File: config.mk
export PLATFORM = ihp-sg13g2
export DESIGN_NAME = mult_div_unit
export DESIGN_NICKNAME = d
export VERILOG_FILES = /design/src/rtl/mult_div_unit.sv
export SDC_FILE = /design/constraint.sdc
export NUM_CORES = 1
export LEC_CHECK = 0
export BUFFER_PORTS_ARGS = -buffer_cell sg13g2_buf_2
export CAP_MARGIN = 40
export CORE_ASPECT_RATIO = 1.25
export CORE_MARGIN = 24
export CORE_UTILIZATION = 55
export DETAILED_ROUTE_END_ITERATION = 8
export PLACE_DENSITY = 0.9
export SYNTH_ARGS = -nofsm -noshare
export SYNTH_HDL_FRONTEND = slang
export SYNTH_SLANG_ARGS = --single-unit
File: constraint.sdc
create_clock -name clk -period 2.56 [get_ports clk]
set_input_delay 0.128 -clock clk [delete_from_list [all_inputs] [get_ports clk]]
set_output_delay 0.128 -clock clk [all_outputs]
set_load 0.03 [all_outputs]
File: src/rtl/mult_div_unit.sv
`default_nettype none
`timescale 1ns/1ps
// ============================================================================
// Module      : mult_div_unit
// Description : Iterative signed 32x32 multiply (shift-add) and divide
//               (restoring) unit with HI/LO result registers.
//               Define MULT_DIV_UNIT_DIVIDE_EN to compile the divider.
// Revision    : 1.0 - initial release
// ============================================================================
module mult_div_unit (
    input  logic        clk,
    input  logic        reset,
    input  logic        start,
    input  logic        op,
    input  logic [31:0] a,
    input  logic [31:0] b,
    output logic        busy,
    output logic        done,
    output logic        div_zero,
    output logic [31:0] hi,
    output logic [31:0] lo
);

    typedef enum logic [1:0] {
        S_IDLE = 2'd0,
        S_MULT = 2'd1,
`ifdef MULT_DIV_UNIT_DIVIDE_EN
        S_DIV  = 2'd2,
`endif
        S_DONE = 2'd3
    } state_t;

    state_t      r_state;
    logic        r_busy;
    logic        r_done;
    logic        r_dz;
    logic [31:0] r_hi;
    logic [31:0] r_lo;
    logic [5:0]  r_cnt;
    logic        r_prep;
    logic        r_skip;
    logic        r_neg_q;
    logic [31:0] r_b;
    logic [63:0] r_acc;

    logic [31:0] w_a_mag;
    logic [31:0] w_b_mag;
    logic [32:0] w_mul_sum;
    logic [63:0] w_mul_next;
    logic [63:0] w_mul_res;

    assign w_a_mag = a[31] ? (~a + 32'd1) : a;
    assign w_b_mag = b[31] ? (~b + 32'd1) : b;

    // Multiplier sits in the low half of r_acc and is consumed LSB first.
    assign w_mul_sum  = {1'b0, r_acc[63:32]} + (r_acc[0] ? {1'b0, r_b} : 33'd0);
    assign w_mul_next = {w_mul_sum, r_acc[31:1]};
    assign w_mul_res  = r_neg_q ? (~w_mul_next + 64'd1) : w_mul_next;

`ifdef MULT_DIV_UNIT_DIVIDE_EN
    logic        r_neg_r;
    logic [32:0] w_div_sh;
    logic [32:0] w_div_sub;
    logic [31:0] w_div_rem;
    logic [63:0] w_div_next;
    logic [31:0] w_quo;
    logic [31:0] w_rem;

    // r_acc holds {partial remainder, dividend/quotient}; the remainder is
    // always below 2^31, so its shifted value fits in 33 bits.
    assign w_div_sh   = r_acc[63:31];
    assign w_div_sub  = w_div_sh - {1'b0, r_b};
    assign w_div_rem  = w_div_sub[32] ? w_div_sh[31:0] : w_div_sub[31:0];
    assign w_div_next = {w_div_rem, r_acc[30:0], ~w_div_sub[32]};
    assign w_quo      = r_neg_q ? (~w_div_next[31:0] + 32'd1) : w_div_next[31:0];
    assign w_rem      = r_neg_r ? (~w_div_next[63:32] + 32'd1) : w_div_next[63:32];
`endif

    // The first cycle after acceptance is a setup cycle; short operations
    // (divide by zero, divide when disabled) finish there without writing HI/LO.
    always_ff @(posedge clk or negedge reset) begin
        if (!reset) begin
            r_state <= S_IDLE;
            r_busy  <= 1'b0;
            r_done  <= 1'b0;
            r_dz    <= 1'b0;
            r_hi    <= 32'd0;
            r_lo    <= 32'd0;
            r_cnt   <= 6'd0;
            r_prep  <= 1'b0;
            r_skip  <= 1'b0;
            r_neg_q <= 1'b0;
            r_b     <= 32'd0;
            r_acc   <= 64'd0;
`ifdef MULT_DIV_UNIT_DIVIDE_EN
            r_neg_r <= 1'b0;
`endif
        end else begin
            r_done <= 1'b0;
            r_dz   <= 1'b0;
            case (r_state)
                S_IDLE: begin
                    if (start) begin
                        r_busy  <= 1'b1;
                        r_prep  <= 1'b1;
                        r_cnt   <= 6'd0;
                        r_neg_q <= a[31] ^ b[31];
                        r_b     <= w_b_mag;
                        r_acc   <= {32'd0, w_a_mag};
`ifdef MULT_DIV_UNIT_DIVIDE_EN
                        r_neg_r <= a[31];
                        r_skip  <= op && (b == 32'd0);
                        r_state <= op ? S_DIV : S_MULT;
`else
                        r_skip  <= op;
                        r_state <= S_MULT;
`endif
                    end
                end
                S_MULT: begin
                    if (r_prep) begin
                        r_prep <= 1'b0;
                        if (r_skip) begin
                            r_state <= S_DONE;
                            r_done  <= 1'b1;
                        end
                    end else begin
                        r_acc <= w_mul_next;
                        r_cnt <= r_cnt + 6'd1;
                        if (r_cnt == 6'd31) begin
                            r_hi    <= w_mul_res[63:32];
                            r_lo    <= w_mul_res[31:0];
                            r_cnt   <= 6'd0;
                            r_state <= S_DONE;
                            r_done  <= 1'b1;
                        end
                    end
                end
`ifdef MULT_DIV_UNIT_DIVIDE_EN
                S_DIV: begin
                    if (r_prep) begin
                        r_prep <= 1'b0;
                        if (r_skip) begin
                            r_state <= S_DONE;
                            r_done  <= 1'b1;
                            r_dz    <= 1'b1;
                        end
                    end else begin
                        r_acc <= w_div_next;
                        r_cnt <= r_cnt + 6'd1;
                        if (r_cnt == 6'd31) begin
                            r_hi    <= w_rem;
                            r_lo    <= w_quo;
                            r_cnt   <= 6'd0;
                            r_state <= S_DONE;
                            r_done  <= 1'b1;
                        end
                    end
                end
`endif
                S_DONE: begin
                    r_state <= S_IDLE;
                    r_busy  <= 1'b0;
                end
                default: begin
                    r_state <= S_IDLE;
                    r_busy  <= 1'b0;
                end
            endcase
        end
    end

    assign busy     = r_busy;
    assign done     = r_done;
    assign div_zero = r_dz;
    assign hi       = r_hi;
    assign lo       = r_lo;

endmodule
`default_nettype wire

File: ihp-sg13g2_excerpts/config.mk
# Excerpt of ihp-sg13g2/config.mk
# The design's config.mk overrides what is set with ?=.
export DONT_USE_CELLS += \
sg13g2_lgcp_1 \
sg13g2_sighold \
sg13g2_slgcp_1 \
sg13g2_dfrbp_2
export IO_PLACER_V ?= Metal2
export IO_PLACER_H ?= Metal3
export MIN_ROUTING_LAYER    ?= Metal2
export MAX_ROUTING_LAYER    ?= Metal5
File: ihp-sg13g2_excerpts/tech.lef
# Excerpt of ihp-sg13g2/lef/sg13g2_tech.lef
LAYER Metal2
  TYPE ROUTING ;
  DIRECTION VERTICAL ;
  PITCH 0.48 ;
  WIDTH 0.20 ;
END Metal2
LAYER Metal3
  TYPE ROUTING ;
  DIRECTION HORIZONTAL ;
  PITCH 0.42 ;
  WIDTH 0.20 ;
END Metal3
LAYER Metal4
  TYPE ROUTING ;
  DIRECTION VERTICAL ;
  PITCH 0.48 ;
  WIDTH 0.20 ;
END Metal4
LAYER Metal5
  TYPE ROUTING ;
  DIRECTION HORIZONTAL ;
  PITCH 0.42 ;
  WIDTH 0.20 ;
END Metal5
# Excerpt of ihp-sg13g2/lef/sg13g2_stdcell.lef
SITE CoreSite
  CLASS CORE ;
  SIZE 0.48 BY 3.78 ;
END CoreSite
File: ihp-sg13g2_excerpts/setRC.tcl
# Excerpt of ihp-sg13g2/setRC.tcl
# kohm/um and pF/um, for estimates until the routed wires are extracted.
set_layer_rc -layer Metal2 -resistance 2.53519E-03 -capacitance 1.69121E-04
set_layer_rc -layer Metal3 -resistance 1.54329E-03 -capacitance 1.82832E-04
set_layer_rc -layer Metal4 -resistance 6.31424E-04 -capacitance 1.66454E-04
set_layer_rc -layer Metal5 -resistance 6.84051E-04 -capacitance 8.57431E-05
set_wire_rc -signal -resistance 2.07259E-03 -capacitance 1.73072E-04
set_wire_rc -clock -resistance 2.48603E-03 -capacitance 1.44812E-04
File: ihp-sg13g2_excerpts/cells.lib
/* Excerpt of the cell library that the flow read, with its values unchanged. It holds, for a
   selection of cell families, the type with the most instances after synthesis of the first run. It
   also covers part of the worst setup path after synthesis of the first run. Some of that path's
   arcs have their delay table, with only the index points near the path's slews and loads. Where
   several tables fit an arc's edges, the slowest sets its delay; tables that set no delay on this
   path are left out. Further tables are examples, with their first few index points only. Other
   cells, attributes and tables are omitted. */
/* ihp-sg13g2/lib/sg13g2_stdcell_typ_1p20V_25C.lib */
library (sg13g2_stdcell_typ_1p20V_25C) {
  delay_model : table_lookup;
  capacitive_load_unit (1,pf);
  leakage_power_unit : "1pW";
  time_unit : "1ns";
  voltage_unit : "1V";
  nom_temperature : 25;
  nom_voltage : 1.2;
  operating_conditions (sg13g2_stdcell_typ_1p20V_25C) {
    process : 1;
    temperature : 25;
    voltage : 1.2;
  }
  lu_table_template (TIMING_DELAY_7x7ds1) {
    variable_1 : input_net_transition;
    variable_2 : total_output_net_capacitance;
  }
  power_lut_template (passive_POWER_7x1ds1) {
    variable_1 : input_transition_time;
  }
  cell (sg13g2_a221oi_1) {
    area : 14.5152;
    pin (Y) {
      direction : "output";
      function : "!((A1*A2)+(B1*B2)+C1)";
      max_capacitance : 0.3;
      timing () {
        related_pin : "A1";
        timing_sense : negative_unate;
        timing_type : combinational;
        when : "(A2 * B1 * !B2 * !C1)";
        cell_rise (TIMING_DELAY_7x7ds1) {
          index_1 ("0.0186, 0.0966, 0.174");
          index_2 ("0.001, 0.0234");
          values ( \
            "0.10679, 0.30735", \
            "0.135137, 0.3378", \
            "0.154811, 0.360753" \
          );
        }
      }
    }
    pin (A1) {
      direction : "input";
      capacitance : 0.00296655;
    }
    pin (A2) {
      direction : "input";
      capacitance : 0.00300247;
    }
    pin (B1) {
      direction : "input";
      capacitance : 0.00292453;
    }
    pin (B2) {
      direction : "input";
      capacitance : 0.00302059;
    }
    pin (C1) {
      direction : "input";
      capacitance : 0.0028559;
    }
  }
  cell (sg13g2_and4_1) {
    area : 14.5152;
    pin (X) {
      direction : "output";
      function : "(A*B*C*D)";
      max_capacitance : 0.3;
      timing () {
        related_pin : "D";
        timing_sense : positive_unate;
        timing_type : combinational;
        cell_rise (TIMING_DELAY_7x7ds1) {
          index_1 ("0.0966, 0.174");
          index_2 ("0.001, 0.0234, 0.039");
          values ( \
            "0.167619, 0.250848, 0.296248", \
            "0.188147, 0.272422, 0.317811" \
          );
        }
      }
    }
    pin (A) {
      direction : "input";
      capacitance : 0.00236977;
    }
    pin (B) {
      direction : "input";
      capacitance : 0.00249579;
    }
    pin (C) {
      direction : "input";
      capacitance : 0.00249119;
    }
    pin (D) {
      direction : "input";
      capacitance : 0.00249915;
    }
  }
  cell (sg13g2_buf_1) {
    area : 7.2576;
    cell_leakage_power : 110.317;
    pin (X) {
      direction : "output";
      function : "A";
      max_capacitance : 0.3;
    }
    pin (A) {
      direction : "input";
      capacitance : 0.00226339;
    }
  }
  cell (sg13g2_buf_2) {
    area : 9.072;
    pin (X) {
      direction : "output";
      function : "A";
      max_capacitance : 0.6;
      timing () {
        related_pin : "A";
        timing_sense : positive_unate;
        timing_type : combinational;
        cell_rise (TIMING_DELAY_7x7ds1) {
          index_1 ("0.0186, 0.0966");
          index_2 ("0.001, 0.0468, 0.078");
          values ( \
            "0.0560683, 0.126202, 0.169967", \
            "0.0935084, 0.164723, 0.20844" \
          );
        }
      }
    }
    pin (A) {
      direction : "input";
      capacitance : 0.00261926;
    }
  }
  cell (sg13g2_dfrbpq_1) {
    area : 48.9888;
    cell_leakage_power : 510.516;
    pin (Q) {
      direction : "output";
      function : "IQ";
      max_capacitance : 0.3;
      timing () {
        related_pin : "CLK";
        timing_sense : non_unate;
        timing_type : rising_edge;
        cell_rise (TIMING_DELAY_7x7ds1) {
          index_1 ("0.0186, 0.0966");
          index_2 ("0.001, 0.0234");
          values ( \
            "0.156312, 0.221556", \
            "0.193883, 0.259702" \
          );
        }
      }
    }
    pin (CLK) {
      direction : "input";
      capacitance : 0.00276968;
      internal_power () {
        rise_power (passive_POWER_7x1ds1) {
          index_1 ("0.0186, 0.0966");
          values ( \
            "0.0110468, 0.0106605" \
          );
        }
      }
    }
    pin (D) {
      direction : "input";
      capacitance : 0.00141962;
    }
    pin (RESET_B) {
      direction : "input";
      capacitance : 0.00508666;
    }
    ff (IQ,IQN) {
      clear : "RESET_B'";
      clocked_on : "CLK";
      next_state : "D";
    }
  }
  cell (sg13g2_nand2_1) {
    area : 7.2576;
    cell_leakage_power : 81.2456;
    pin (Y) {
      direction : "output";
      function : "!(A*B)";
      max_capacitance : 0.3;
    }
    pin (A) {
      direction : "input";
      capacitance : 0.00288593;
    }
    pin (B) {
      direction : "input";
      capacitance : 0.00297812;
    }
  }
  cell (sg13g2_nand4_1) {
    area : 10.8864;
    pin (Y) {
      direction : "output";
      function : "!(A*B*C*D)";
      max_capacitance : 0.3;
      timing () {
        related_pin : "D";
        timing_sense : negative_unate;
        timing_type : combinational;
        cell_fall (TIMING_DELAY_7x7ds1) {
          index_1 ("0.0186, 0.0966, 0.174");
          index_2 ("0.001, 0.0234, 0.039");
          values ( \
            "0.0829563, 0.26089, 0.383439", \
            "0.108794, 0.289985, 0.412895", \
            "0.1265, 0.313436, 0.436884" \
          );
        }
      }
    }
    pin (A) {
      direction : "input";
      capacitance : 0.00287103;
    }
    pin (B) {
      direction : "input";
      capacitance : 0.00301034;
    }
    pin (C) {
      direction : "input";
      capacitance : 0.00302907;
    }
    pin (D) {
      direction : "input";
      capacitance : 0.00299934;
    }
  }
  cell (sg13g2_o21ai_1) {
    area : 9.072;
    cell_leakage_power : 126.64;
    pin (Y) {
      direction : "output";
      function : "!((A1+A2)*B1)";
      max_capacitance : 0.3;
    }
    pin (A1) {
      direction : "input";
      capacitance : 0.00337155;
    }
    pin (A2) {
      direction : "input";
      capacitance : 0.0033406;
    }
    pin (B1) {
      direction : "input";
      capacitance : 0.00320963;
    }
  }
  cell (sg13g2_or4_1) {
    area : 14.5152;
    pin (X) {
      direction : "output";
      function : "(A+B+C+D)";
      max_capacitance : 0.3;
      timing () {
        related_pin : "A";
        timing_sense : positive_unate;
        timing_type : combinational;
        cell_fall (TIMING_DELAY_7x7ds1) {
          index_1 ("0.0186, 0.0966");
          index_2 ("0.001, 0.0234");
          values ( \
            "0.186325, 0.273292", \
            "0.21251, 0.299456" \
          );
        }
      }
    }
    pin (A) {
      direction : "input";
      capacitance : 0.00258785;
    }
    pin (B) {
      direction : "input";
      capacitance : 0.00249715;
    }
    pin (C) {
      direction : "input";
      capacitance : 0.00246439;
    }
    pin (D) {
      direction : "input";
      capacitance : 0.00238229;
    }
  }
  cell (sg13g2_xor2_1) {
    area : 14.5152;
    pin (X) {
      direction : "output";
      function : "(A^B)";
      max_capacitance : 0.3;
      timing () {
        related_pin : "B";
        timing_sense : positive_unate;
        timing_type : combinational;
        when : "!A";
        cell_rise (TIMING_DELAY_7x7ds1) {
          index_1 ("0.0186, 0.0966");
          index_2 ("0.001, 0.0234");
          values ( \
            "0.0748588, 0.203347", \
            "0.106176, 0.236836" \
          );
        }
      }
    }
    pin (A) {
      direction : "input";
      capacitance : 0.00574527;
    }
    pin (B) {
      direction : "input";
      capacitance : 0.00513561;
    }
  }
}
The excerpt's cells in the synthesized netlist of the first run --
Cells by type:
- o21ai_1 | number 267, area of all instances 2422.2 sq um
- nand2_1 | number 255, area of all instances 1850.7 sq um
- buf_1 | number 184, area of all instances 1335.4 sq um
- dfrbpq_1 | number 173, area of all instances 8475.1 sq um
- xor2_1 | number 100, area of all instances 1451.5 sq um
- a221oi_1 | number 20, area of all instances 290.3 sq um
- buf_2 | number 19, area of all instances 172.4 sq um
- nand4_1 | number 12, area of all instances 130.6 sq um
- or4_1 | number 6, area of all instances 87.1 sq um
- and4_1 | number 4, area of all instances 58.1 sq um
- types not in the excerpt (25) | number 683, area of all instances 6853.7 sq um
- total | number 1723, area of all instances 23127.0 sq um

Worst setup path after synthesis of the first run, arc by arc --
Ideal clock, no wire load.
Launch: kind register -> register, launch clock arrival 0.0000 ns
Arc by arc:
- dfrbpq_1 | timing arc CLK->Q, edges rise->rise, input slew 0.0000 ns, fanout 1, load capacitance 0.0087 pF, cell delay 0.1698 ns, output arrival 0.1698 ns
- buf_8 | timing arc A->X, edges rise->rise, input slew 0.0467 ns, fanout 10, load capacitance 0.0322 pF, cell delay 0.0818 ns, output arrival 0.2515 ns
- xor2_1 | timing arc B->X, edges rise->rise, input slew 0.0306 ns, fanout 1, load capacitance 0.0031 pF, cell delay 0.0919 ns, output arrival 0.3434 ns
- nand4_1 | timing arc D->Y, edges rise->fall, input slew 0.0549 ns, fanout 2, load capacitance 0.0054 pF, cell delay 0.1300 ns, output arrival 0.4735 ns
- and3_1 | timing arc B->X, edges fall->fall, input slew 0.0982 ns, fanout 1, load capacitance 0.0026 pF, cell delay 0.1071 ns, output arrival 0.5806 ns
- buf_2 | timing arc A->X, edges fall->fall, input slew 0.0226 ns, fanout 4, load capacitance 0.0145 pF, cell delay 0.0811 ns, output arrival 0.6617 ns
- or4_1 | timing arc A->X, edges fall->fall, input slew 0.0354 ns, fanout 1, load capacitance 0.0026 pF, cell delay 0.1981 ns, output arrival 0.8598 ns
- buf_2 | timing arc A->X, edges fall->fall, input slew 0.0416 ns, fanout 4, load capacitance 0.0117 pF, cell delay 0.0862 ns, output arrival 0.9460 ns
- a221oi_1 | timing arc A1->Y, edges fall->rise, input slew 0.0319 ns, fanout 2, load capacitance 0.0102 pF, cell delay 0.1943 ns, output arrival 1.1403 ns
- xnor2_1 | timing arc B->Y, edges rise->rise, input slew 0.1971 ns, fanout 2, load capacitance 0.0082 pF, cell delay 0.1491 ns, output arrival 1.2894 ns
- and4_1 | timing arc D->X, edges rise->rise, input slew 0.1234 ns, fanout 1, load capacitance 0.0027 pF, cell delay 0.1809 ns, output arrival 1.4703 ns
- buf_2 | timing arc A->X, edges rise->rise, input slew 0.0417 ns, fanout 3, load capacitance 0.0092 pF, cell delay 0.0798 ns, output arrival 1.5501 ns
- nand4_1 | timing arc D->Y, edges rise->fall, input slew 0.0318 ns, fanout 3, load capacitance 0.0108 pF, cell delay 0.1657 ns, output arrival 1.7158 ns
- nor4_2 | timing arc B->Y, edges fall->rise, input slew 0.1859 ns, fanout 1, load capacitance 0.0087 pF, cell delay 0.1975 ns, output arrival 1.9134 ns
- buf_8 | timing arc A->X, edges rise->rise, input slew 0.1444 ns, fanout 7, load capacitance 0.0201 pF, cell delay 0.1166 ns, output arrival 2.0299 ns
- nand3_1 | timing arc A->Y, edges rise->fall, input slew 0.0295 ns, fanout 1, load capacitance 0.0036 pF, cell delay 0.0632 ns, output arrival 2.0931 ns
- buf_4 | timing arc A->X, edges fall->fall, input slew 0.0786 ns, fanout 5, load capacitance 0.0178 pF, cell delay 0.1030 ns, output arrival 2.1961 ns
- nor4_2 | timing arc B->Y, edges fall->rise, input slew 0.0305 ns, fanout 3, load capacitance 0.0092 pF, cell delay 0.1594 ns, output arrival 2.3556 ns
- a21oi_1 | timing arc A2->Y, edges rise->fall, input slew 0.1460 ns, fanout 1, load capacitance 0.0050 pF, cell delay 0.1048 ns, output arrival 2.4604 ns
- xor2_1 | timing arc B->X, edges fall->fall, input slew 0.0748 ns, fanout 1, load capacitance 0.0032 pF, cell delay 0.1094 ns, output arrival 2.5698 ns
- o21ai_1 | timing arc A2->Y, edges fall->rise, input slew 0.0526 ns, fanout 1, load capacitance 0.0014 pF, cell delay 0.0742 ns, output arrival 2.6440 ns
At the end point: data arrival time 2.6440 ns, data required time 2.4315 ns, setup slack -0.2125 ns

==> results.py, run 1 <==
metrics = {
    "outcome": {
        "status": "finished, violations left",
        "violations": "fanout limit, setup timing",
    },
    "layout": {
        "multi_input_area_um2": 12700,
        "fin_area_um2": 27400,
        "drive_above_1_share": 0.133,
        "final_util": 0.658,
        "fill_cells": 1933,
        "fin_cells": 2047,
        "syn2layout_area_growth_pct": 18.3,
        "register_area_um2": 8480,
        "num_antenna_cells": 0,
        "layout.nets": 2104,
    },
    "worst_hold_path": {
        "min_delay_path_depth": 3,
        "hp-start": "b[8]",
        "holdPathEnd": "r_b[8]",
        "hold_path.class": "input pin to flip-flop",
    },
    "pwr": {
        "p_per_area_nw_per_um2": 600,
        "power.total_mw": 16.4,
        "ir_drop_uv": 12000,
        "leakagePower_nw": 1100,
    },
    "drt": {
        "dr_wl_metal3_um": 20900,
        "drt_iter0_drc": 1058,
        "ant_nets": 0,
        "num_vias": 13600,
        "wl_per_cell_um": 26.9,
        "metal2_length_um": 27900,
        "dr_wl_metal4_um": 6300,
        "drc_errors": 0,
        "vias_per_cell": 6.63,
        "drt_wl_total_um": 55100,
        "first_pass_iters": 5,
    },
    "sta": {
        "finalMaxSlewViolations": 0,
        "setup-violations-final": 17,
        "setup_ws_ns": -0.243,
        "fin_tns_setup_ns": -2.52,
        "max_freq_mhz": 357,
        "relSlewSlack": 0.794,
        "skew_ns": 0.0165,
        "rsz0062_at_grt": "true",
        "tightest_slew_ns": 0.517,
        "hold_violations": 0,
        "period_share": 1.10,
        "period_needed_ns": 2.80,
        "drv_fanout": 1,
    },
    "synthesis": {
        "synth.avg_cell_area_um2": 13.4,
        "ys_top_cells_by_count": "267 x o21ai_1, 255 x nand2_1, 184 x buf_1, 173 x dfrbpq_1, 100 x xor2_1",
        "seq_area_frac_synth": 0.366,
        "synthTopCellsByArea": "dfrbpq_1 37%, o21ai_1 10%, nand2_1 8.0%",
        "synth_cell_types": 35,
        "synth_cells": 1723,
        "synth_fp_nets": 1791,
        "ys.flop_type": "dfrbpq_1",
        "yosysTopAreaCell": "dfrbpq_1",
        "ys_warn_count": 1,
        "synth_top_area_frac": 0.366,
        "syn_area_um2": 23100,
        "synth_most_common_cell": "o21ai_1",
        "yosys_register_bits": 173,
    },
    "clock_tree": {
        "numCtsBuffers": 49,
        "clk_latency_ns": 0.38,
        "cts.clk_slew.worst_paths_ns": 0.03,
        "root_buffer": "buf_8",
        "cts_buffer_depth": 3,
        "clock_sinks": 173,
        "htreeDepth": 5,
        "cts_tree": "done",
    },
    "worst_setup_path": {
        "crit_slowest_cell": "a221oi_1",
        "crit_path_end_kind": "flip-flop",
        "critPathMaxFanout": 5,
        "r2r_start": "r_acc[32]",
        "worstPathCellList": "and2_1 -> a21o_1 -> a21oi_2 -> or4_1 -> a221oi_1 -> xnor2_1 -> and4_1 -> nand4_1 -> nor4_2 -> nand3_1 -> buf_4 -> buf_4 -> nor3_2 -> buf_1 -> nor2_1 -> xnor2_1 -> mux2_1",
        "cp_data_arrival_time_ns": 3.06,
        "reg2regPathDepth": 17,
        "cp-startpoint": "r_acc[32]",
        "crit_required_ns": 2.81,
        "crit_type": "flip-flop to flip-flop",
        "crit_path_start_kind": "flip-flop",
        "rr_endpoint": "hi[26]",
        "rrSetupSlack_ns": -0.24,
        "slowest_delay_ns": 0.24,
    },
    "placement": {
        "placed_cell_area_um2": 24700,
        "port_buffers": 133,
        "dp_hpwl_um": 41100,
        "dpl.cell_count": 1925,
        "place_congestion": 0.545,
    },
    "grt": {
        "grt_first_pass_wirelength_um": 83200,
        "grt_pass1_vias": 12500,
        "track_usage": 0.109,
        "antenna_found_initial": 0,
        "grt_max_degree": 17,
        "overflow": 0,
    },
    "floorplanning": {
        "die_x_um": 231,
        "rows": 60,
        "fp.dieH_um": 277,
        "nWellTaps": 0,
        "core_um2": 41600,
        "start_util": 0.556,
        "die-area_um2": 64200,
        "ios": 135,
    },
    "job": {
        "drv_cap": 0,
    },
}
==> per-layer routing <==
layer | up-vias | part of all wire | GRT usage
Metal5 | - | 0.00067 | 0
Metal4 | 11 | 0.11 | 0.0103
Metal3 | 910 | 0.38 | 0.145
Metal2 | 6143 | 0.51 | 0.298
Metal1 | 6500 | - | -
==> registers in the layout (all words and copies together), names as in the netlist, 2 cells and up <==
signal   cells
r_b         32
hi          32
r_state      2
r_acc       64
r_cnt        6
lo          32
==> per-stage QoR <==
stage / hold slack [ns] / worst slack (ns)
after CTS: 0.000417 / -0.0917
after global routing: 0.00789 / -0.328
after floorplan: 0.225 / -0.147
after global placement: 0.271 / -0.0234
after detailed placement: 0.276 / -0.159
final: 0.0284 / -0.243
==> cells in the final DEF (no fill, tap or decap), types with 10 or more instances in the layout <==
master / n
buf_1: 280
o21ai_1: 267
nand2_1: 249
dfrbpq_1: 169
buf_2: 157
xor2_1: 100
nor2_1: 90
xnor2_1: 83
inv_1: 74
a21oi_1: 71
nand3_1: 61
buf_8: 42
nor2b_1: 39
nor3_1: 37
a22oi_1: 30
dlygate4sd3_1: 30
nand2b_1: 27
and2_1: 26
or2_1: 25
a21o_1: 25
a221oi_1: 20
buf_16: 16
and3_1: 14
nand4_1: 12
or3_1: 11
mux2_1: 11
nor4_2: 10
a21oi_2: 10
==> power by group <==
part           switching (mW)  internal (mW)
sequential              0.764           5.36
combinational            4.56           2.93
clock                   0.930           1.87
total                    6.25           10.2
==> cell families (layout without fill, tap and decap cells) <==
kind of cell	count (synthesis)	after routing	share of synthesized area
xor gates and xnor gates	183	183	0.115
DFF	173	173	0.366
muxes	11	11	0.00863
other	1	1	0.000314
AOI/OAI and AO/OA	424	424	0.178
and+or+nand+nor	651	651	0.240
buffers and inverters	280	604	0.0919
==> layout make-up <==
class / count / share of cell area
Multi-Input combinational cell: 1269 / 0.465
Sequential cell: 173 / 0.310
Timing Repair Buffer: 481 / 0.155
Clock buffer: 49 / 0.0550
Inverter: 61 / 0.0121
Clock inverter: 13 / 0.00259
Tie cell: 1 / 0.000265
==> what timing repair did <==
| action | in CTS | in global routing |
|---|---|---|
| endpoints found under the hold margin | 28 | 4 |
| resized for setup | 19 | 52 |
| pin swaps | 21 | 48 |
| setup buffers | 16 | 16 |
| setup endpoints to repair | 15 | 39 |
| hold buffers | 27 | 3 |
==> worst max-delay path: cells and delay by family (launching register included) <==
kind	cells	cell delay [ns]
AO/OA/AOI/OAI	3	0.51
XOR/XNOR	2	0.30
buffers and inverters	3	0.30
flip-flops	1	0.21
multiplexers	1	0.12
AND/OR/NAND/NOR	8	1.25
==> how the worst max path moves through the flow <==
stage,end,slack (ns),depth (start not counted)
detailed placement,hi[30],-0.16,18
CTS,hi[30],-0.09,16
global placement,hi[30],-0.02,16
floorplan,hi[30],-0.15,20
global route,hi[30],-0.33,15
finish,hi[26],-0.24,17
Power figures use the tool's default switching activity.
==> run 2: changes to the inputs <==
--- a/config.mk
+++ b/config.mk
@@ -12,6 +12,7 @@
 export CORE_UTILIZATION = 55
 export DETAILED_ROUTE_END_ITERATION = 8
 export PLACE_DENSITY = 0.9
+export SKIP_LAST_GASP = 1
 export SYNTH_ARGS = -nofsm -noshare
 export SYNTH_HDL_FRONTEND = slang
 export SYNTH_SLANG_ARGS = --single-unit
==> run 2 against run 1 <==
Critical path depth did not move. Sequential cell count did not move. Sequential share of layout area barely moved. Cell count did not move. Clock-buffer cell count did not move. Largest cell class unchanged. Core utilization barely moved. Largest power group unchanged. Global-route usage did not move. Setup slack barely moved. Worst hold slack barely moved. Combinational power barely moved. Total power barely moved. The run still ends with fanout limit, setup timing unresolved. Register-to-register slack barely moved. Critical path type unchanged.
==> results.py, run 2 (synthesis gave the netlist of run 1 again) <==
metrics = {
    "outcome": {
        "status": "finished, violations left",
        "violations": "fanout limit, setup timing",
    },
    "sta": {
        "relSlewSlack": 0.794,
        "period_share": 1.10,
        "skew_ns": 0.0165,
        "hold_violations": 0,
        "hold_ws_ns": 0.0284,
        "setup_ws_ns": -0.243,
        "tightest_slew_ns": 0.517,
        "max_freq_mhz": 357,
        "rsz0062_at_grt": "true",
        "drv_fanout": 1,
        "finalMaxSlewViolations": 0,
        "setup-violations-final": 17,
        "period_needed_ns": 2.80,
    },
    "layout": {
        "final_cell_mix": "280 x buf_1, 267 x o21ai_1, 250 x nand2_1",
        "fill_cells": 1934,
        "drive_above_1_share": 0.132,
        "layout.nets": 2104,
        "largest_reg_flops": 64,
        "regMostFlops": "r_acc",
        "final_common_cell": "buf_1",
        "fin_area_um2": 27400,
        "fin_cells": 2047,
        "num_antenna_cells": 0,
        "syn2layout_area_growth_pct": 18.3,
    },
    "drt": {
        "num_vias": 13600,
        "drc_errors": 0,
        "vias_per_cell": 6.62,
        "wl_per_cell_um": 26.9,
        "drt_iter0_drc": 1067,
        "first_pass_iters": 5,
        "ant_nets": 0,
        "drt_wl_total_um": 55100,
    },
    "clock_tree": {
        "cts_buffer_depth": 3,
        "cts_tree": "done",
        "numCtsBuffers": 49,
        "htreeDepth": 5,
        "cts.clk_slew.worst_paths_ns": 0.03,
        "clock_sinks": 173,
        "root_buffer": "buf_8",
        "clk_latency_ns": 0.38,
    },
    "worst_setup_path": {
        "critPathMaxFanout": 5,
        "crit_path_end_kind": "flip-flop",
        "crit_path_start_kind": "flip-flop",
        "crit_required_ns": 2.81,
        "reg2regPathDepth": 17,
        "crit_type": "flip-flop to flip-flop",
        "cp_data_arrival_time_ns": 3.06,
    },
    "floorplanning": {
        "fp.dieH_um": 277,
        "ios": 135,
        "die-area_um2": 64200,
        "die_x_um": 231,
        "nWellTaps": 0,
        "core_um2": 41600,
        "rows": 60,
        "start_util": 0.556,
    },
    "worst_hold_path": {
        "hold_path.class": "input pin to flip-flop",
        "min_delay_path_depth": 3,
    },
    "job": {
        "drv_cap": 0,
    },
    "grt": {
        "grt_first_pass_wirelength_um": 83200,
        "grt_pass1_vias": 12500,
        "antenna_found_initial": 0,
        "track_usage": 0.109,
        "grt_max_degree": 17,
        "overflow": 0,
    },
    "placement": {
        "dp_slack_ns": -0.159,
        "dpl.cell_count": 1925,
        "placed_cell_area_um2": 24700,
        "dp_hpwl_um": 41100,
        "port_buffers": 133,
        "place_congestion": 0.545,
    },
    "pwr": {
        "power.total_mw": 16.4,
        "leakagePower_nw": 1100,
        "ir_drop_uv": 12000,
        "p_per_area_nw_per_um2": 600,
    },
}
## run 2: power by group
| group | switching [mW] | internal, mW | total (mW) |
|---|---|---|---|
| clock | 0.932 | 1.87 | 2.80 |
| combinational | 4.56 | 2.93 | 7.49 |
| sequential | 0.763 | 5.36 | 6.13 |
| total | 6.25 | 10.2 | 16.4 |
## run 2: worst max-delay path: stages (launching register included)
cell and delay, ns:
dfrbpq_1 0.21, and2_1 0.12, a21o_1 0.15, a21oi_2 0.12
or4_1 0.23, a221oi_1 0.24, xnor2_1 0.19, and4_1 0.20
nand4_1 0.19, nor4_2 0.22, nand3_1 0.13, buf_4 0.11
buf_4 0.08, nor3_2 0.12, buf_1 0.11, nor2_1 0.04
xnor2_1 0.11, mux2_1 0.12
## run 2: cell type report
class	count	area [um^2]	area share
Multi-Input combinational cell	1269	12700	0.465
Sequential cell	173	8480	0.310
Timing Repair Buffer	481	4230	0.155
Clock buffer	49	1500	0.0550
Inverter	61	332	0.0121
Clock inverter	13	70.8	0.00259
Tie cell	1	7.26	0.000265
## run 2: per-stage QoR
stage,util,setup TNS (ns)
floorplan,-,-0.853
global placement,0.594,-0.0330
detailed placement,0.594,-1.05
CTS,0.647,-0.615
global route,0.658,-4.49
finish,0.658,-2.55
## run 2: path summary, 6_finish.rpt
check	from	endpoint	slack, ns
hold / removal	b[8]	r_b[8]	0.03
min in group asynchronous	reset	lo[20]	0.39
hold reg to reg	hi[2]	hi[2]	0.28
setup reg to reg	r_acc[32]	hi[26]	-0.24
setup / recovery	r_acc[32]	hi[26]	-0.24
max in group asynchronous	reset	done	1.28
## run 2: routing by layer
metal / wire (um) / global-route usage
Metal5: 41 / 0
Metal4: 6250 / 0.0103
Metal3: 20900 / 0.145
Metal2: 27900 / 0.298
## run 2: repair_timing
action	4_1_cts	5_1_grt
hold buffers	27	3
resized for setup	19	51
hold endpoints to repair	28	4
gates cloned	0	0
setup buffers	16	16
endpoints found under the setup margin	15	39
pin swaps	21	48
==> run 3: changes to the inputs <==
--- a/config.mk
+++ b/config.mk
@@ -5,6 +5,7 @@
 export SDC_FILE = /design/constraint.sdc
 export NUM_CORES = 1
 export LEC_CHECK = 0
+export ABC_AREA = 0
 export BUFFER_PORTS_ARGS = -buffer_cell sg13g2_buf_2
 export CAP_MARGIN = 40
 export CORE_ASPECT_RATIO = 1.25
==> constraint.sdc (replaced) <==
create_clock -name clk -period 2.56 [get_ports clk]
set_input_delay 0.256 -clock clk [delete_from_list [all_inputs] [get_ports clk]]
set_output_delay 0.256 -clock clk [all_outputs]
set_load 0.03 [all_outputs]
==> run 3 against run 2 <==
The flow still finishes with violations (fanout limit, setup timing). Clock-buffer cell count did not move. Sequential share of layout area up 0.34 points. Critical path depth stayed put. Sequential cell count did not move. Largest cell class unchanged. Largest power group unchanged.
==> results.py, run 3 (synthesis gave the netlist of run 1 again) <==
metrics = {
    "outcome": {
        "status": "finished, violations left",
        "violations": "fanout limit, setup timing",
    },
    "grt": {
        "grt_max_degree": 17,
        "grt_pass1_vias": 12800,
        "overflow": 0,
        "antenna_found_initial": 0,
        "track_usage": 0.114,
        "grt_first_pass_wirelength_um": 86800,
    },
    "worst_hold_path": {
        "hold_path.class": "input pin to flip-flop",
    },
    "layout": {
        "final_common_cell": "buf_1",
        "largest_reg_flops": 64,
        "layout.nets": 2115,
        "multi_input_area_um2": 12700,
        "final_util": 0.651,
        "fin_area_um2": 27100,
        "register_area_um2": 8480,
        "fin_cells": 2058,
        "fill_cells": 1945,
        "drive_above_1_share": 0.124,
        "regMostFlops": "r_acc",
        "final_cell_mix": "327 x buf_1, 267 x o21ai_1, 249 x nand2_1",
        "num_antenna_cells": 0,
        "syn2layout_area_growth_pct": 17.0,
    },
    "drt": {
        "vias_per_cell": 6.66,
        "first_pass_iters": 5,
        "drt_wl_total_um": 57000,
        "wl_per_cell_um": 27.7,
        "drt_iter0_drc": 1120,
        "ant_nets": 0,
        "drc_errors": 0,
        "num_vias": 13700,
    },
    "worst_setup_path": {
        "crit_type": "flip-flop to flip-flop",
        "crit_required_ns": 2.80,
        "critPathMaxFanout": 5,
        "crit_path_end_kind": "flip-flop",
        "cp_data_arrival_time_ns": 3.15,
        "crit_path_start_kind": "flip-flop",
    },
    "sta": {
        "hold_ws_ns": 0.0681,
        "period_needed_ns": 2.91,
        "drv_fanout": 1,
        "finalMaxSlewViolations": 0,
        "hold_violations": 0,
        "setup-violations-final": 22,
        "rsz0062_at_grt": "true",
        "fin_tns_setup_ns": -5.23,
        "tightest_slew_ns": 0.443,
        "relSlewSlack": 0.823,
        "skew_ns": 0.0119,
        "max_freq_mhz": 343,
        "setup_ws_ns": -0.353,
        "period_share": 1.14,
    },
    "placement": {
        "place_congestion": 0.556,
        "dp_slack_ns": -0.141,
        "dpl.cell_count": 1940,
        "placed_cell_area_um2": 24800,
        "dp_hpwl_um": 41400,
        "port_buffers": 133,
    },
    "floorplanning": {
        "fp.dieH_um": 277,
        "rows": 60,
        "nWellTaps": 0,
        "die-area_um2": 64200,
        "die_x_um": 231,
        "core_um2": 41600,
        "start_util": 0.556,
        "ios": 135,
    },
    "clock_tree": {
        "clk_latency_ns": 0.38,
        "htreeDepth": 5,
        "cts.clk_slew.worst_paths_ns": 0.03,
        "cts_buffer_depth": 3,
        "clock_sinks": 173,
        "root_buffer": "buf_8",
        "numCtsBuffers": 49,
        "cts_tree": "done",
    },
    "pwr": {
        "p_per_area_nw_per_um2": 612,
        "ir_drop_uv": 21300,
        "power.total_mw": 16.6,
        "leakagePower_nw": 1110,
    },
    "job": {
        "drv_cap": 0,
    },
}
[run 3: worst max-delay path, stage by stage (launching register included)]
cell and delay [ns]:
dfrbpq_2 0.20, buf_1 0.12, nand4_1 0.19, and3_2 0.16, or4_1 0.27, a221oi_1 0.28, buf_1 0.14, xnor2_1 0.11
and4_1 0.20, nand4_1 0.17, nor4_2 0.19, nand3_1 0.11, buf_4 0.11, nor4_2 0.15, buf_2 0.13, nor2_2 0.04
xor2_1 0.12, o21ai_1 0.11
[run 3: power breakdown]
| part | total [mW] | switching [mW] | internal, mW |
|---|---|---|---|
| logic | 7.65 | 4.68 | 2.97 |
| registers | 6.12 | 0.752 | 5.37 |
| clock network | 2.81 | 0.934 | 1.87 |
[run 3: worst paths after layout]
path	depth (start not counted)	endpoint	from	slack [ns]
max	17	hi[29]	r_b[4]	-0.35
min	3	r_state[0]	start	0.07
max reg2reg	17	hi[29]	r_b[4]	-0.35
min reg2reg	2	lo[11]	lo[11]	0.28
max in group asynchronous	4	hi[21]	reset	1.53
min in group asynchronous	1	lo[19]	reset	0.18
[run 3: layout make-up]
| type | instances | share of cell area |
|---|---|---|
| clock buffers | 49 | 0.0556 |
| clock inverters | 13 | 0.00261 |
| inverters | 61 | 0.0123 |
| multi-input cells | 1269 | 0.468 |
| flip-flops and latches | 173 | 0.313 |
| tie cells | 1 | 0.000268 |
| repair buffers | 492 | 0.148 |
[run 3: metal layers]
metal / GRT usage / vias up / routed length, um
Metal5: 0 / - / 42
Metal4: 0.0242 / 14 / 7960
Metal3: 0.147 / 1055 / 21000
Metal2: 0.304 / 6151 / 28000
Metal1: - / 6493 / -
[run 3: what timing repair did]
| action | CTS | global route |
|---|---|---|
| hold endpoints to repair | 0 | 0 |
| pin swaps | 18 | 39 |
| gates cloned | 0 | 0 |
| hold buffers | 0 | 0 |
| resized for setup | 20 | 35 |
| endpoints found under the setup margin | 14 | 29 |
| setup buffers | 43 | 27 |
